===== src/rtl/gpio_pkg.sv =====
// ---------------------------------------------------------------------------
// gpio_pkg
// Shared definitions for the GPIO interrupt bank: register indices within the
// 8-word window, the maximum channel count, and byte-lane write helpers.
// ---------------------------------------------------------------------------
package gpio_pkg;

  localparam int MAX_WIDTH = 32;

  localparam logic [2:0] REG_DATA_IN  = 3'd0;
  localparam logic [2:0] REG_DATA_OUT = 3'd1;
  localparam logic [2:0] REG_IRQ_EN   = 3'd2;
  localparam logic [2:0] REG_RISE_EN  = 3'd3;
  localparam logic [2:0] REG_FALL_EN  = 3'd4;
  localparam logic [2:0] REG_PENDING  = 3'd5;
  localparam logic [2:0] REG_DB_DIV   = 3'd6;

  // Expands the 4 byte enables into a 32-bit bit mask.
  function automatic logic [31:0] laneMask(input logic [3:0] we);
    return {{8{we[3]}}, {8{we[2]}}, {8{we[1]}}, {8{we[0]}}};
  endfunction

  // Replaces only the enabled byte lanes of an existing register value.
  function automatic logic [31:0] byteMerge(input logic [31:0] oldVal,
                                            input logic [31:0] data,
                                            input logic [3:0]  we);
    return (oldVal & ~laneMask(we)) | (data & laneMask(we));
  endfunction

endpackage


===== src/rtl/gpio_debounce.sv =====
// ---------------------------------------------------------------------------
// gpio_debounce
// One input channel: synchroniser chain, tick-driven debounce counter,
// debounced level and single-cycle rise/fall strobes.
// Ports:
//   clk_100M  in   clock
//   rst       in   synchronous active-high reset
//   i_tick    in   debounce sample strobe from the shared prescaler
//   i_in      in   raw asynchronous pin
//   o_q       out  debounced level
//   o_rise    out  one-cycle pulse when o_q goes 0->1
//   o_fall    out  one-cycle pulse when o_q goes 1->0
// ---------------------------------------------------------------------------
module gpio_debounce #(
  parameter int SYNC_STAGES = 2,
  parameter int SAMPLES     = 4
) (
  input  logic clk_100M,
  input  logic rst,
  input  logic i_tick,
  input  logic i_in,
  output logic o_q,
  output logic o_rise,
  output logic o_fall
);

  logic [SYNC_STAGES-1:0] r_sync;
  logic [3:0]             r_count;
  logic                   r_q;
  logic                   r_qDly;
  logic                   w_s;

  assign w_s = r_sync[SYNC_STAGES-1];

  // A new level is accepted only after SAMPLES consecutive ticks in which the
  // synchronised input disagrees with the current level; any agreeing tick
  // restarts the count, so short glitches never reach o_q.
  always_ff @(posedge clk_100M) begin
    if (rst) begin
      r_sync  <= '0;
      r_count <= '0;
      r_q     <= 1'b0;
      r_qDly  <= 1'b0;
    end else begin
      r_sync <= {r_sync[SYNC_STAGES-2:0], i_in};
      r_qDly <= r_q;
      if (i_tick) begin
        if (w_s == r_q) begin
          r_count <= '0;
        end else if (r_count == 4'(SAMPLES - 1)) begin
          r_q     <= w_s;
          r_count <= '0;
        end else begin
          r_count <= r_count + 4'd1;
        end
      end
    end
  end

  assign o_q    = r_q;
  assign o_rise = r_q & ~r_qDly;
  assign o_fall = ~r_q & r_qDly;

endmodule


===== src/rtl/gpio_irq_bank.sv =====
// ---------------------------------------------------------------------------
// gpio_irq_bank
// GPIO bank on the 8-bit-address peripheral bus: debounced inputs, output
// latch, per-channel rise/fall interrupt pending bits (write-1-to-clear) and
// a single registered interrupt line.
// Ports:
//   clk_100M   in   clock
//   rst        in   synchronous active-high reset
//   i_pin_in   in   raw asynchronous inputs [WIDTH]
//   o_pin_out  out  DATA_OUT[WIDTH-1:0]
//   i_addr     in   byte address; window hit on addr[7:5]==BASE[5:3], index addr[4:2]
//   i_din      in   write data
//   i_we       in   byte write enables
//   i_en       in   bus strobe, qualifies writes
//   o_dout     out  registered read data (1-cycle latency, 0 on miss)
//   o_irq      out  registered OR of enabled pending bits
// ---------------------------------------------------------------------------
module gpio_irq_bank
  import gpio_pkg::*;
#(
  parameter int         WIDTH       = 16,
  parameter logic [5:0] BASE        = 6'h10,
  parameter int         SYNC_STAGES = 2,
  parameter int         SAMPLES     = 4,
  parameter int         DB_BITS     = 16
) (
  input  logic              clk_100M,
  input  logic              rst,
  input  logic [WIDTH-1:0]  i_pin_in,
  output logic [WIDTH-1:0]  o_pin_out,
  input  logic [7:0]        i_addr,
  input  logic [31:0]       i_din,
  input  logic [3:0]        i_we,
  input  logic              i_en,
  output logic [31:0]       o_dout,
  output logic              o_irq
);

  // Channel registers are kept 32 bits wide; bits at or above WIDTH are
  // forced to zero on every write so they read back as 0.
  localparam logic [31:0] CH_MASK = (WIDTH >= MAX_WIDTH) ? 32'hFFFF_FFFF
                                                         : ((32'd1 << WIDTH) - 32'd1);

  logic [31:0]        r_dataOut;
  logic [31:0]        r_irqEn;
  logic [31:0]        r_riseEn;
  logic [31:0]        r_fallEn;
  logic [31:0]        r_pending;
  logic [DB_BITS-1:0] r_dbDiv;
  logic [DB_BITS-1:0] r_presc;
  logic [31:0]        r_dout;
  logic               r_irq;

  logic               w_hit;
  logic [2:0]         w_idx;
  logic               w_wr;
  logic               w_tick;
  logic [WIDTH-1:0]   w_q;
  logic [WIDTH-1:0]   w_rise;
  logic [WIDTH-1:0]   w_fall;
  logic [31:0]        w_set;
  logic [31:0]        w_clr;
  logic [31:0]        w_dbMerge;
  logic [DB_BITS-1:0] w_dbDivNext;
  logic               w_unused;

  assign w_hit       = (i_addr[7:5] == BASE[5:3]);
  assign w_idx       = i_addr[4:2];
  assign w_wr        = i_en & w_hit;
  assign w_tick      = (r_presc == '0);
  assign w_dbMerge   = byteMerge(32'(r_dbDiv), i_din, i_we);
  assign w_dbDivNext = w_dbMerge[DB_BITS-1:0];
  assign w_set       = 32'((w_rise & r_riseEn[WIDTH-1:0]) | (w_fall & r_fallEn[WIDTH-1:0]));
  assign w_clr       = (w_wr && (w_idx == REG_PENDING)) ? (i_din & laneMask(i_we)) : 32'h0;
  assign w_unused    = ^{i_addr[1:0], w_dbMerge};

  for (genvar gi = 0; gi < WIDTH; gi++) begin : g_ch
    gpio_debounce #(
      .SYNC_STAGES (SYNC_STAGES),
      .SAMPLES     (SAMPLES)
    ) u_db (
      .clk_100M (clk_100M),
      .rst      (rst),
      .i_tick   (w_tick),
      .i_in     (i_pin_in[gi]),
      .o_q      (w_q[gi]),
      .o_rise   (w_rise[gi]),
      .o_fall   (w_fall[gi])
    );
  end

  // A DB_DIV write restarts the prescaler from the new value so a new rate
  // takes effect without waiting out a long old period.
  always_ff @(posedge clk_100M) begin
    if (rst) begin
      r_presc <= '0;
    end else if (w_wr && (w_idx == REG_DB_DIV)) begin
      r_presc <= w_dbDivNext;
    end else if (w_tick) begin
      r_presc <= r_dbDiv;
    end else begin
      r_presc <= r_presc - DB_BITS'(1);
    end
  end

  always_ff @(posedge clk_100M) begin
    if (rst) begin
      r_dataOut <= '0;
      r_irqEn   <= '0;
      r_riseEn  <= '0;
      r_fallEn  <= '0;
      r_dbDiv   <= '0;
    end else if (w_wr) begin
      case (w_idx)
        REG_DATA_OUT: r_dataOut <= byteMerge(r_dataOut, i_din, i_we) & CH_MASK;
        REG_IRQ_EN:   r_irqEn   <= byteMerge(r_irqEn,   i_din, i_we) & CH_MASK;
        REG_RISE_EN:  r_riseEn  <= byteMerge(r_riseEn,  i_din, i_we) & CH_MASK;
        REG_FALL_EN:  r_fallEn  <= byteMerge(r_fallEn,  i_din, i_we) & CH_MASK;
        REG_DB_DIV:   r_dbDiv   <= w_dbDivNext;
        default: ;
      endcase
    end
  end

  // Clearing happens before setting, so an edge arriving in the same cycle
  // as a write-1-to-clear leaves the bit set.
  always_ff @(posedge clk_100M) begin
    if (rst) begin
      r_pending <= '0;
      r_irq     <= 1'b0;
    end else begin
      r_pending <= (r_pending & ~w_clr) | w_set;
      r_irq     <= |(r_pending & r_irqEn);
    end
  end

  always_ff @(posedge clk_100M) begin
    if (rst || !w_hit) begin
      r_dout <= '0;
    end else begin
      case (w_idx)
        REG_DATA_IN:  r_dout <= 32'(w_q);
        REG_DATA_OUT: r_dout <= r_dataOut;
        REG_IRQ_EN:   r_dout <= r_irqEn;
        REG_RISE_EN:  r_dout <= r_riseEn;
        REG_FALL_EN:  r_dout <= r_fallEn;
        REG_PENDING:  r_dout <= r_pending;
        REG_DB_DIV:   r_dout <= 32'(r_dbDiv);
        default:      r_dout <= '0;
      endcase
    end
  end

  assign o_pin_out = r_dataOut[WIDTH-1:0];
  assign o_dout    = r_dout;
  assign o_irq     = r_irq;

endmodule

===== config.mk =====
export PLATFORM = ihp-sg13g2
export DESIGN_NAME = gpio_irq_bank
export DESIGN_NICKNAME = d
export VERILOG_FILES = /design/src/rtl/gpio_pkg.sv /design/src/rtl/gpio_debounce.sv /design/src/rtl/gpio_irq_bank.sv
export SDC_FILE = /design/constraint.sdc
export NUM_CORES = 1
export LEC_CHECK = 0
export ABC_CLOCK_PERIOD_IN_PS = 3300
export BUFFER_PORTS_ARGS = -buffer_cell sg13g2_buf_4
export CORE_MARGIN = 20
export CORE_UTILIZATION = 60
export DETAILED_ROUTE_END_ITERATION = 10
export GPL_TIMING_DRIVEN = 0
export PLACE_DENSITY = 0.87
export SLEW_MARGIN = 10
export SYNTH_ARGS = -nofsm -noshare
export SYNTH_HDL_FRONTEND = slang
export SYNTH_SLANG_ARGS = --single-unit

===== constraint.sdc =====
create_clock -name clk_100M -period 3.3 [get_ports clk_100M]
set_input_delay 0.33 -clock clk_100M [delete_from_list [all_inputs] [get_ports clk_100M]]
set_output_delay 0.33 -clock clk_100M [all_outputs]
set_load 0.05 [all_outputs]

==> results of run 1 <==
## state kept, by name (all words and copies together), names as in the netlist
name	flops
o_dout	32
r_dataOut	16
g_ch.u_db.o_q	16
g_ch.u_db.r_count	64
r_irqEn	16
r_dbDiv	16
r_pending	32
r_riseEn	16
r_fallEn	16
g_ch.u_db.r_qDly	16
r_presc	16
o_irq	1
g_ch.u_db.r_sync	32
## stage by stage
stage               cells  total power [uW]  utilization  setup WS, ns  hold slack (ns)
global placement     1825              6140        0.690          1.57            0.249
CTS                  1946              9260        0.751          1.11            0.145
finish               1946              9270        0.751          1.16            0.172
global route         1946              9510        0.751          1.01            0.141
detailed placement   1895              6250        0.702          1.13            0.251
floorplan            1735              5790            -          1.87            0.246
## worst min-delay path by stage
stage                                       start  slack [ns]  cells past startpoint                 endpoint
after CTS                               i_din[22]        0.14                      2            r_pending[22]
after floorplan            g_ch[0].u_db.r_sync[0]        0.25                      1   g_ch[0].u_db.r_sync[1]
after global placement    g_ch[10].u_db.r_sync[0]        0.25                      1  g_ch[10].u_db.r_sync[1]
final                                   i_din[21]        0.17                      2            r_pending[21]
after global routing                    i_din[28]        0.14                      2            r_pending[28]
after detailed placement   g_ch[2].u_db.r_sync[0]        0.25                      1   g_ch[2].u_db.r_sync[1]
## area by class of cell
class | instances | area, um2
plain buffers | 125 | 1140
clock buffers | 50 | 2070
clock inverters | 1 | 5.44
fillers | 1741 | 10500
inverters | 56 | 305
multi-input cells | 976 | 10100
flip-flops and latches | 289 | 14200
tie cells | 289 | 2100
repair buffers | 160 | 1810
## worst max-delay path, delay by kind of cell (launching register included)
kind / cells / cell delay [ns]
buf+inv: 6 / 1.01
simple gates: 3 / 0.49
flops: 1 / 0.21
compound gates: 2 / 0.29
## cell usage after synthesis (all sizes together)
cell type and number:
or2 4, or4 8, nand3b 13, nor3 17, nand4 34, nand2b 7, a21o 1, xnor2 25
dfrbpq 289, nor2 88, nand2 113, o21ai 93, and2 55, xor2 24, mux2 66, or3 12
buf 125, nor4 14, a221oi 12, nor2b 125, and4 1, a21oi 162, inv 56, tiehi 1
nand3 58, mux4 11, a22oi 33
## cell families (layout without fill, tap and decap cells)
family | after synthesis | in the layout | synth area share
mux | 77 | 77 | 0.0629
buf+inv | 181 | 392 | 0.0564
xor+xnor | 49 | 49 | 0.0277
flops | 289 | 289 | 0.550
other cells | 1 | 289 | 0.000282
compound gates | 301 | 301 | 0.111
simple gates | 549 | 549 | 0.191
## report_power, final
group          switching, uW  total, uW  internal [uW]
clock                   1020       3020           2000
sequential              73.3       5010           4940
combinational            781       1240            455
## routing by layer
metal   up-vias  routed length, um  global-route usage
Metal1     5903                  -                   -
Metal2     5343              28100               0.322
Metal3      813              25100               0.191
Metal4       42               6850              0.0192
Metal5        -                459             0.00141
==> results.md, run 1 <==
* Setup Buffers After CTS at 0
* CP peak stage delay at 0.27 ns
* Internal reg-to-reg setup slack at 1.16 ns
* Largest net degree at the start of global routing at 9
* Ant diodes at 0
* Cells along the critical path: or4_1, nor3_1, buf_2, buf_1, nand2_2, buf_4, buf_1, buf_4, buf_1, o21ai_1, a21oi_1
* Crit path kind: register to register
* CTS H-tree lvls at 3
* CTS Root Cell: buf_8
* Slew HR at 0.842
* CORE AREA at 42,200 um2
* Die height at 247 um
* DR pass1 iterations at 7
* P_leak at 0.871 uW
* Pwr dens at 293 nW/um2
* Synth area leader: dfrbpq_1
* Drt drc at 0
* WP data arrival at 2.30 ns
* Main area contributors after synthesis: dfrbpq_1 55%, a21oi_1 5.7%, mux2_1 4.7%, nor2b_1 4.4%, o21ai_1 3.3%
* Slew @ Worst Pin at 0.395 ns
* Avg WL per Cell at 31.1 um
* R2R Path End: g_ch[11].u_db.r_count[3]
* Design Area, Final at 31,700 um2
* Synth Instances at 1,447
* Area fraction of the dominant cell type after synthesis at 0.550
* Max VDD drop at 0.00453 V
* Critical Path Slowest Stage Cell: or4_1
* Commonest non-fill, non-tap cells in the layout: 289 x dfrbpq_1, 289 x tiehi, 162 x a21oi_1
* Crit. End Element: register
* FP Rows at 54
* HPWL after detailed placement at 47.2 mm
* Clock transition at path regs at 0.02 ns
* Post-Route WL at 60.5 mm
* Final setup TNS at 0 ns
* Final Cycle Share at 0.647
* HP Class: input port to register
* Most frequent CP cell: buf_1
* TAP cells at 0
* Max-fanout violation count at 0
* Avg Cell Area, Syn at 17.8 um2
* CTS tree: built
* Share of cells above drive strength 1 at 0.0966
* Vias in the first global route at 11,700
* Initial drt markers at 975
* Mapped Area at 25,700 um2
* Cts hold-fix bufs at 0
* Synth warn at 1
* Placer Congestion at 0.541
* Synth unique cells at 35
* Placed instance area at 29,600 um2
* Die Width at 247 um
* Sequential area share after synthesis at 0.550
* Nets@finish at 2,006
* # setup viols final at 0
* Period minus WS final at 2.14 ns
* Clock Tree Buf Depth at 3
* Max Clock Skew at 0.00666 ns
* Initial Util at 0.609
* DRT antenna net count at 0
* Area growth from synthesis to layout at 23.3%
* Worst setup SP type: register
* Top Ports at 112
* Sink Count at 289
* Vias at 12,100
* Max_cap viols at 0
* Worst-case reg-to-reg path depth at 11
* # resized after CTS at 0
* Port bufs at 90
* Initial antenna violation count at 0
* Remaining Overflow, GRT at 0
* Final hold vios at 0
* CTS Buf Count at 46
* RSZ-0062 raised after global routing: no
* Worst-path fanout max at 8
* Crit. Startpoint: r_presc[9]
* Worst r2r src: r_presc[9]
* Worst skew pair latency at 0.31 ns
* Die ar. at 61,000 um2
* Critical path data required time at 3.47 ns
* Vias/cell at 6.22
* Fmax at 468 MHz
* Gr usage total at 0.129
* CP Capture Point: g_ch[11].u_db.r_count[3]
* First-pass GRT wire length at 89.3 mm
* Pins Over Slew Limit at 0
* Status: finished clean
* Number of synthesized register bits at 289
Note: power is estimated with default switching activity, not from simulation.
==> run 2, diff against run 1 <==
ABC_CLOCK_PERIOD_IN_PS = 2040   (was 3300)
clock period = 2.04 ns   (was 3.3 ns; I/O delays follow)
==> run 2 against run 1 <==
Against the previous run: fmax rose by 12%; via count rose by 0.33%; first-iteration DRC count rose by 2.4%; wire length rose by 0.58%.
==> results.md, run 2 (synthesized netlist as in run 1, its figures left out) <==
* Vias at 12,100 (about the same)
* RSZ-0062 raised after global routing: no (unchanged)
* Initial antenna violation count at 0 (unchanged)
* Max-fanout violation count at 0 (unchanged)
* CTS H-tree lvls at 3 (unchanged)
* HPWL after detailed placement at 47.2 mm (unchanged)
* Period minus WS final at 1.91 ns (was 2.14 ns)
* Status: finished clean (unchanged)
* Sink Count at 289 (unchanged)
* Crit. End Element: register (unchanged)
* Slew HR at 0.844 (was 0.842)
* CP peak stage delay at 0.22 ns (was 0.27 ns)
* Combinational group share of total power at 0.138 (was 0.133)
* Largest net degree at the start of global routing at 9 (unchanged)
* Biggest register: g_ch.u_db.r_count (unchanged)
* CORE AREA at 42,200 um2 (unchanged)
* Internal at 12,000 uW (was 7390 uW)
* Initial drt markers at 998 (was 975)
* Worst setup SP type: register (unchanged)
* HP Class: input port to register (unchanged)
* Max VDD drop at 0.00748 V (was 0.00453 V)
* Pins Over Slew Limit at 0 (unchanged)
* Vias/cell at 6.22 (about the same)
* Final core utilization at 0.753 (was 0.751)
* Top Ports at 112 (unchanged)
* Critical path data required time at 2.21 ns (was 3.47 ns)
* Critical Path Slowest Stage Cell: or4_1 (unchanged)
* FP Rows at 54 (unchanged)
* Crit path kind: register to register (unchanged)
* Worst-path fanout max at 8 (unchanged)
* Fmax at 524 MHz (was 468 MHz)
* Register share of total power at 0.538 (was 0.541)
* Commonest non-fill, non-tap cells in the layout: 289 x dfrbpq_1, 289 x tiehi, 162 x a21oi_1 (unchanged)
* Worst skew pair latency at 0.31 ns (about the same)
* CTS tree: built (unchanged)
* Port bufs at 90 (unchanged)
* CTS Buf Count at 46 (unchanged)
* P_leak at 0.867 uW (was 0.871 uW)
* Slew @ Worst Pin at 0.390 ns (was 0.395 ns)
* Clk pwr share at 0.324 (was 0.326)
* Drt drc at 0 (unchanged)
* Max Clock Skew at 0.00686 ns (was 0.00666 ns)
* Die Width at 247 um (unchanged)
* # setup viols final at 0 (unchanged)
* Switching share of power at 0.203 (about the same)
* Cells along the critical path: or4_1, buf_1, nor4_2, buf_8, nand2_2, buf_4, buf_2, buf_4, buf_2, o21ai_1, a21oi_1 (was or4_1, nor3_1, buf_2, buf_1, nand2_2, buf_4, buf_1, buf_4, buf_1, o21ai_1, a21oi_1)
* Post-Route WL at 60.9 mm (was 60.5 mm)
* Share of cells above drive strength 1 at 0.102 (was 0.0966)
* DRT antenna net count at 0 (unchanged)
* Initial Util at 0.609 (unchanged)
* CTS Root Cell: buf_8 (unchanged)
* Nets@finish at 2,013 (was 2,006)
* Hold Worst Slack at 0.0432 ns (was 0.172 ns)
* TAP cells at 0 (unchanged)
* Avg WL per Cell at 31.2 um (was 31.1 um)
* Die ar. at 61,000 um2 (unchanged)
* Final Cycle Share at 0.936 (was 0.647)
* Final hold vios at 0 (unchanged)
* Area growth from synthesis to layout at 23.6% (was 23.3%)
* First-pass GRT wire length at 89.3 mm (about the same)
* Max reg flops at 64 (unchanged)
* Gr usage total at 0.129 (about the same)
* Vias in the first global route at 11,700 (about the same)
* Ant diodes at 0 (unchanged)
* Max_cap viols at 0 (unchanged)
* WP data arrival at 2.08 ns (was 2.30 ns)
* Clock Tree Buf Depth at 3 (unchanged)
* Placer Congestion at 0.541 (unchanged)
* Pwr dens at 475 nW/um2 (was 293 nW/um2)
* Switching power at 3060 uW (was 1880 uW)
* Clock transition at path regs at 0.02 ns (about the same)
* Die height at 247 um (unchanged)
* Remaining Overflow, GRT at 0 (unchanged)
* DR pass1 iterations at 5 (was 7)
[run 2: cell count changes in the layout (fill, tap and decap cells not counted), sizes merged]
cell,previous run,this run
buf,335,342
[run 2: final cells by class]
| class | instances | area (um2) |
|---|---|---|
| flip-flops and latches | 289 | 14200 |
| fillers | 1738 | 10400 |
| multi-input cells | 976 | 10100 |
| tie cells | 289 | 2100 |
| clock buffers | 50 | 2070 |
| repair buffers | 167 | 1900 |
| plain buffers | 125 | 1140 |
| inverters | 56 | 305 |
| clock inverters | 1 | 5.44 |
[run 2: through the flow]
step           std cells  TNS (ns)  cell area, um2  setup slack (ns)  total power, uW
3_3_place_gp        1825         0           29100             0.379             9930
6_report            1953         0           31800             0.131            15100
5_1_grt             1953         0           31800           0.00260            15500
4_1_cts             1949         0           31700           0.00227            15000
2_1_floorplan       1735         0           27800             0.608             9360
3_5_place_dp        1895    -0.833           29600            -0.125            10100
[run 2: layer usage]
layer,share of wire,routed length [um],vias up,global-route usage
Metal5,0.0061,371,-,0.00141
Metal4,0.10,6370,37,0.0187
Metal1,-,-,5921,-
Metal3,0.42,25400,771,0.192
Metal2,0.47,28800,5412,0.322
[run 2: worst paths after layout]
check	startpoint	endpoint	slack (ns)	cells past startpoint
max	r_presc[4]	g_ch[11].u_db.r_count[3]	0.13	11
max reg2reg	r_presc[4]	g_ch[11].u_db.r_count[3]	0.13	11
min reg2reg	g_ch[10].u_db.r_sync[0]	g_ch[10].u_db.r_sync[1]	0.25	1
min	i_din[22]	r_pending[22]	0.04	2
[run 2: repair_timing]
item,4_1_cts,5_1_grt
hold buffers,0,0
setup buffers,3,4
setup endpoints to repair,24,31
resized for setup,2,8
hold endpoints to repair,0,0
pin swaps,1,2
[run 2: critical path: cells and delay by family (launching register included)]
kind / cells / cell delay [ns]
buf+inv: 6 / 0.79
simple gates: 3 / 0.52
compound gates: 2 / 0.26
flops: 1 / 0.21
[run 2: power groups by stage]
stage               clock network (uW)  registers, uW  logic, uW
global route                      5100           8130       2230
finish                            4890           8110       2080
CTS                               4910           8110       1990
floorplan                            0           8140       1220
detailed placement                   0           8170       1940
global placement                     0           8160       1780
==> run 3, diff against run 2 <==
CORE_ASPECT_RATIO = 1.5   (was default)
GPL_TIMING_DRIVEN = default   (was 0)
==> run 3 against run 2 <==
Against the previous run: non-clock buffer count is 64 lower; power shrank 3.5%; via count decreased by 3.7%; flip-flop and latch count unchanged; critical path depth decreased by 5; critical path type unchanged; largest cell class unchanged.
==> results.md, run 3 (synthesized netlist as in run 1, its figures left out) <==
* Max-fanout violation count at 0 (unchanged)
* FILL cells at 1,702 (was 1,738)
* Pins Over Slew Limit at 0 (unchanged)
* Initial drt markers at 886 (was 998)
* GRT Metal4 Usage at 0.0140 (was 0.0187)
* Max Clock Skew at 0.00855 ns (was 0.00686 ns)
* # resized after CTS at 0 (was 2)
* Cts hold-fix bufs at 0 (unchanged)
* Top Ports at 112 (unchanged)
* Worst-case reg-to-reg path depth at 6 (was 11)
* Internal reg-to-reg setup slack at 0.14 ns (was 0.13 ns)
* Biggest register: g_ch.u_db.r_count (unchanged)
* Metal3 GRT Util at 0.137 (was 0.192)
* Final Cycle Share at 0.933 (was 0.936)
* Period minus WS final at 1.90 ns (was 1.91 ns)
* Post-route non-filler standard cell count at 1,889 (was 1,953)
* Slew HR at 0.772 (was 0.844)
* Crit. End Element: register (unchanged)
* Placed instance area at 29,100 um2 (was 29,600 um2)
* CTS Buf Count at 46 (unchanged)
* CTS H-tree lvls at 3 (unchanged)
* # setup viols final at 0 (unchanged)
* Slew @ Worst Pin at 0.573 ns (was 0.390 ns)
* RSZ-0062 raised after global routing: no (unchanged)
* Crit path kind: register to register (unchanged)
* WP data arrival at 2.09 ns (was 2.08 ns)
* Final hold vios at 0 (unchanged)
* Critical path data required time at 2.22 ns (was 2.21 ns)
* Crit. Startpoint: r_presc[4] (unchanged)
* Area growth from synthesis to layout at 21.4% (was 23.6%)
* Drt drc at 0 (unchanged)
* Max_cap viols at 0 (unchanged)
* Max reg flops at 64 (unchanged)
* Nets@finish at 1,949 (was 2,013)
* Remaining Overflow, GRT at 0 (unchanged)
* Initial Util at 0.612 (was 0.609)
* Largest net degree at the start of global routing at 9 (unchanged)
* Setup Buffers After CTS at 0 (was 3)
* Avg WL per Cell at 26.7 um (was 31.2 um)
* Port bufs at 109 (was 90)
* CORE AREA at 42,000 um2 (was 42,200 um2)
* Die ar. at 61,400 um2 (was 61,000 um2)
* Worst r2r src: r_presc[4] (unchanged)
* Vias in the first global route at 11,100 (was 11,700)
* Clock transition at path regs at 0.03 ns (was 0.02 ns)
* Share of cells above drive strength 1 at 0.0937 (was 0.102)
* DRT antenna net count at 0 (unchanged)
* Design Area, Final at 31,200 um2 (was 31,800 um2)
* Die height at 294 um (was 247 um)
* HPWL after detailed placement at 38.6 mm (was 47.2 mm)
* Post-Place Cells at 1,838 (was 1,895)
* Die Width at 209 um (was 247 um)
* P_leak at 0.887 uW (was 0.867 uW)
* R2R Path End: g_ch[1].u_db.o_q (was g_ch[11].u_db.r_count[3])
* HP Class: input port to register (unchanged)
* Multi-input gate area at 10,100 um2 (about the same)
* Routing usage on Metal2 at 0.308 (was 0.322)
* TAP cells at 0 (unchanged)
* Tot Pwr at 14,600 uW (was 15,100 uW)
* Fmax at 526 MHz (was 524 MHz)
* Pwr dens at 466 nW/um2 (was 475 nW/um2)
* Post-Route WL at 50.5 mm (was 60.9 mm)
* DR pass1 iterations at 5 (unchanged)
* Worst-path fanout max at 8 (unchanged)
* CTS tree: built (unchanged)
* Worst skew pair latency at 0.31 ns (about the same)
* Sink Count at 289 (unchanged)
* Gr usage total at 0.109 (was 0.129)
* Placer Congestion at 0.538 (was 0.541)
* Status: finished clean (unchanged)
* CP Capture Point: g_ch[1].u_db.o_q (was g_ch[11].u_db.r_count[3])
* Vias/cell at 6.19 (was 6.22)
* Worst setup SP type: register (unchanged)
* Clock Tree Buf Depth at 3 (unchanged)
* Commonest non-fill, non-tap cells in the layout: 289 x dfrbpq_1, 289 x tiehi, 162 x a21oi_1 (unchanged)
* Vias at 11,700 (was 12,100)
* First-pass GRT wire length at 78.2 mm (was 89.3 mm)
* Ant diodes at 0 (unchanged)
* Final setup TNS at 0 ns (unchanged)
* CTS Root Cell: buf_8 (unchanged)
* Register area at 14,200 um2 (unchanged)
* FP Rows at 66 (was 54)
* Max VDD drop at 0.00919 V (was 0.00748 V)
* Initial antenna violation count at 0 (unchanged)
* GRT busiest layer: Metal2 (unchanged)
## run 3: changes by cell type in the layout (fill, tap and decap cells not counted)
cell and delta:
and4_1 +1, and4_2 -1, buf_1 -43, buf_16 -1
buf_2 -23, buf_4 +8, buf_8 -5
## run 3: layout make-up
class,count,area share
multi-input cells,976,0.324
flip-flops and latches,289,0.453
inverters,56,0.00976
clock inverters,1,0.000174
clock buffers,50,0.0664
tie cells,289,0.0672
repair buffers,228,0.0794
## run 3: worst max-delay path: stages, from the launching register on
cell and delay [ns]:
dfrbpq_1 0.21, or4_1 0.30, nor4_2 0.37, buf_2 0.24
nand4_1 0.31, nor3_2 0.17, mux2_1 0.19
## run 3: worst min path at each step
stage,start,endpoint,slack [ns],cells after the start
4_1_cts,i_din[18],r_pending[18],0.02,2
6_report,i_din[29],r_pending[29],0.04,2
3_5_place_dp,g_ch[5].u_db.r_sync[0],g_ch[5].u_db.r_sync[1],0.25,1
5_1_grt,i_din[18],r_pending[18],0.01,2
3_3_place_gp,g_ch[1].u_db.r_sync[0],g_ch[1].u_db.r_sync[1],0.25,1
2_1_floorplan,g_ch[0].u_db.r_sync[0],g_ch[0].u_db.r_sync[1],0.25,1
## run 3: through the flow
step,worst slack [ns],hold WS [ns],utilization
floorplan,0.608,0.246,-
global placement,0.288,0.248,0.693
detailed placement,0.192,0.248,0.693
CTS,0.157,0.0198,0.743
global route,0.0253,0.0104,0.743
finish,0.137,0.0444,0.743
## run 3: report_power, final
group | internal (uW) | switching, uW
clock network | 3230 | 1640
registers | 7990 | 134
logic | 581 | 977
## run 3: layer usage
layer,vias to the layer above,routed length (um)
Metal1,5792,-
Metal2,5275,26800
Metal3,623,18700
Metal4,4,5030
Metal5,-,6
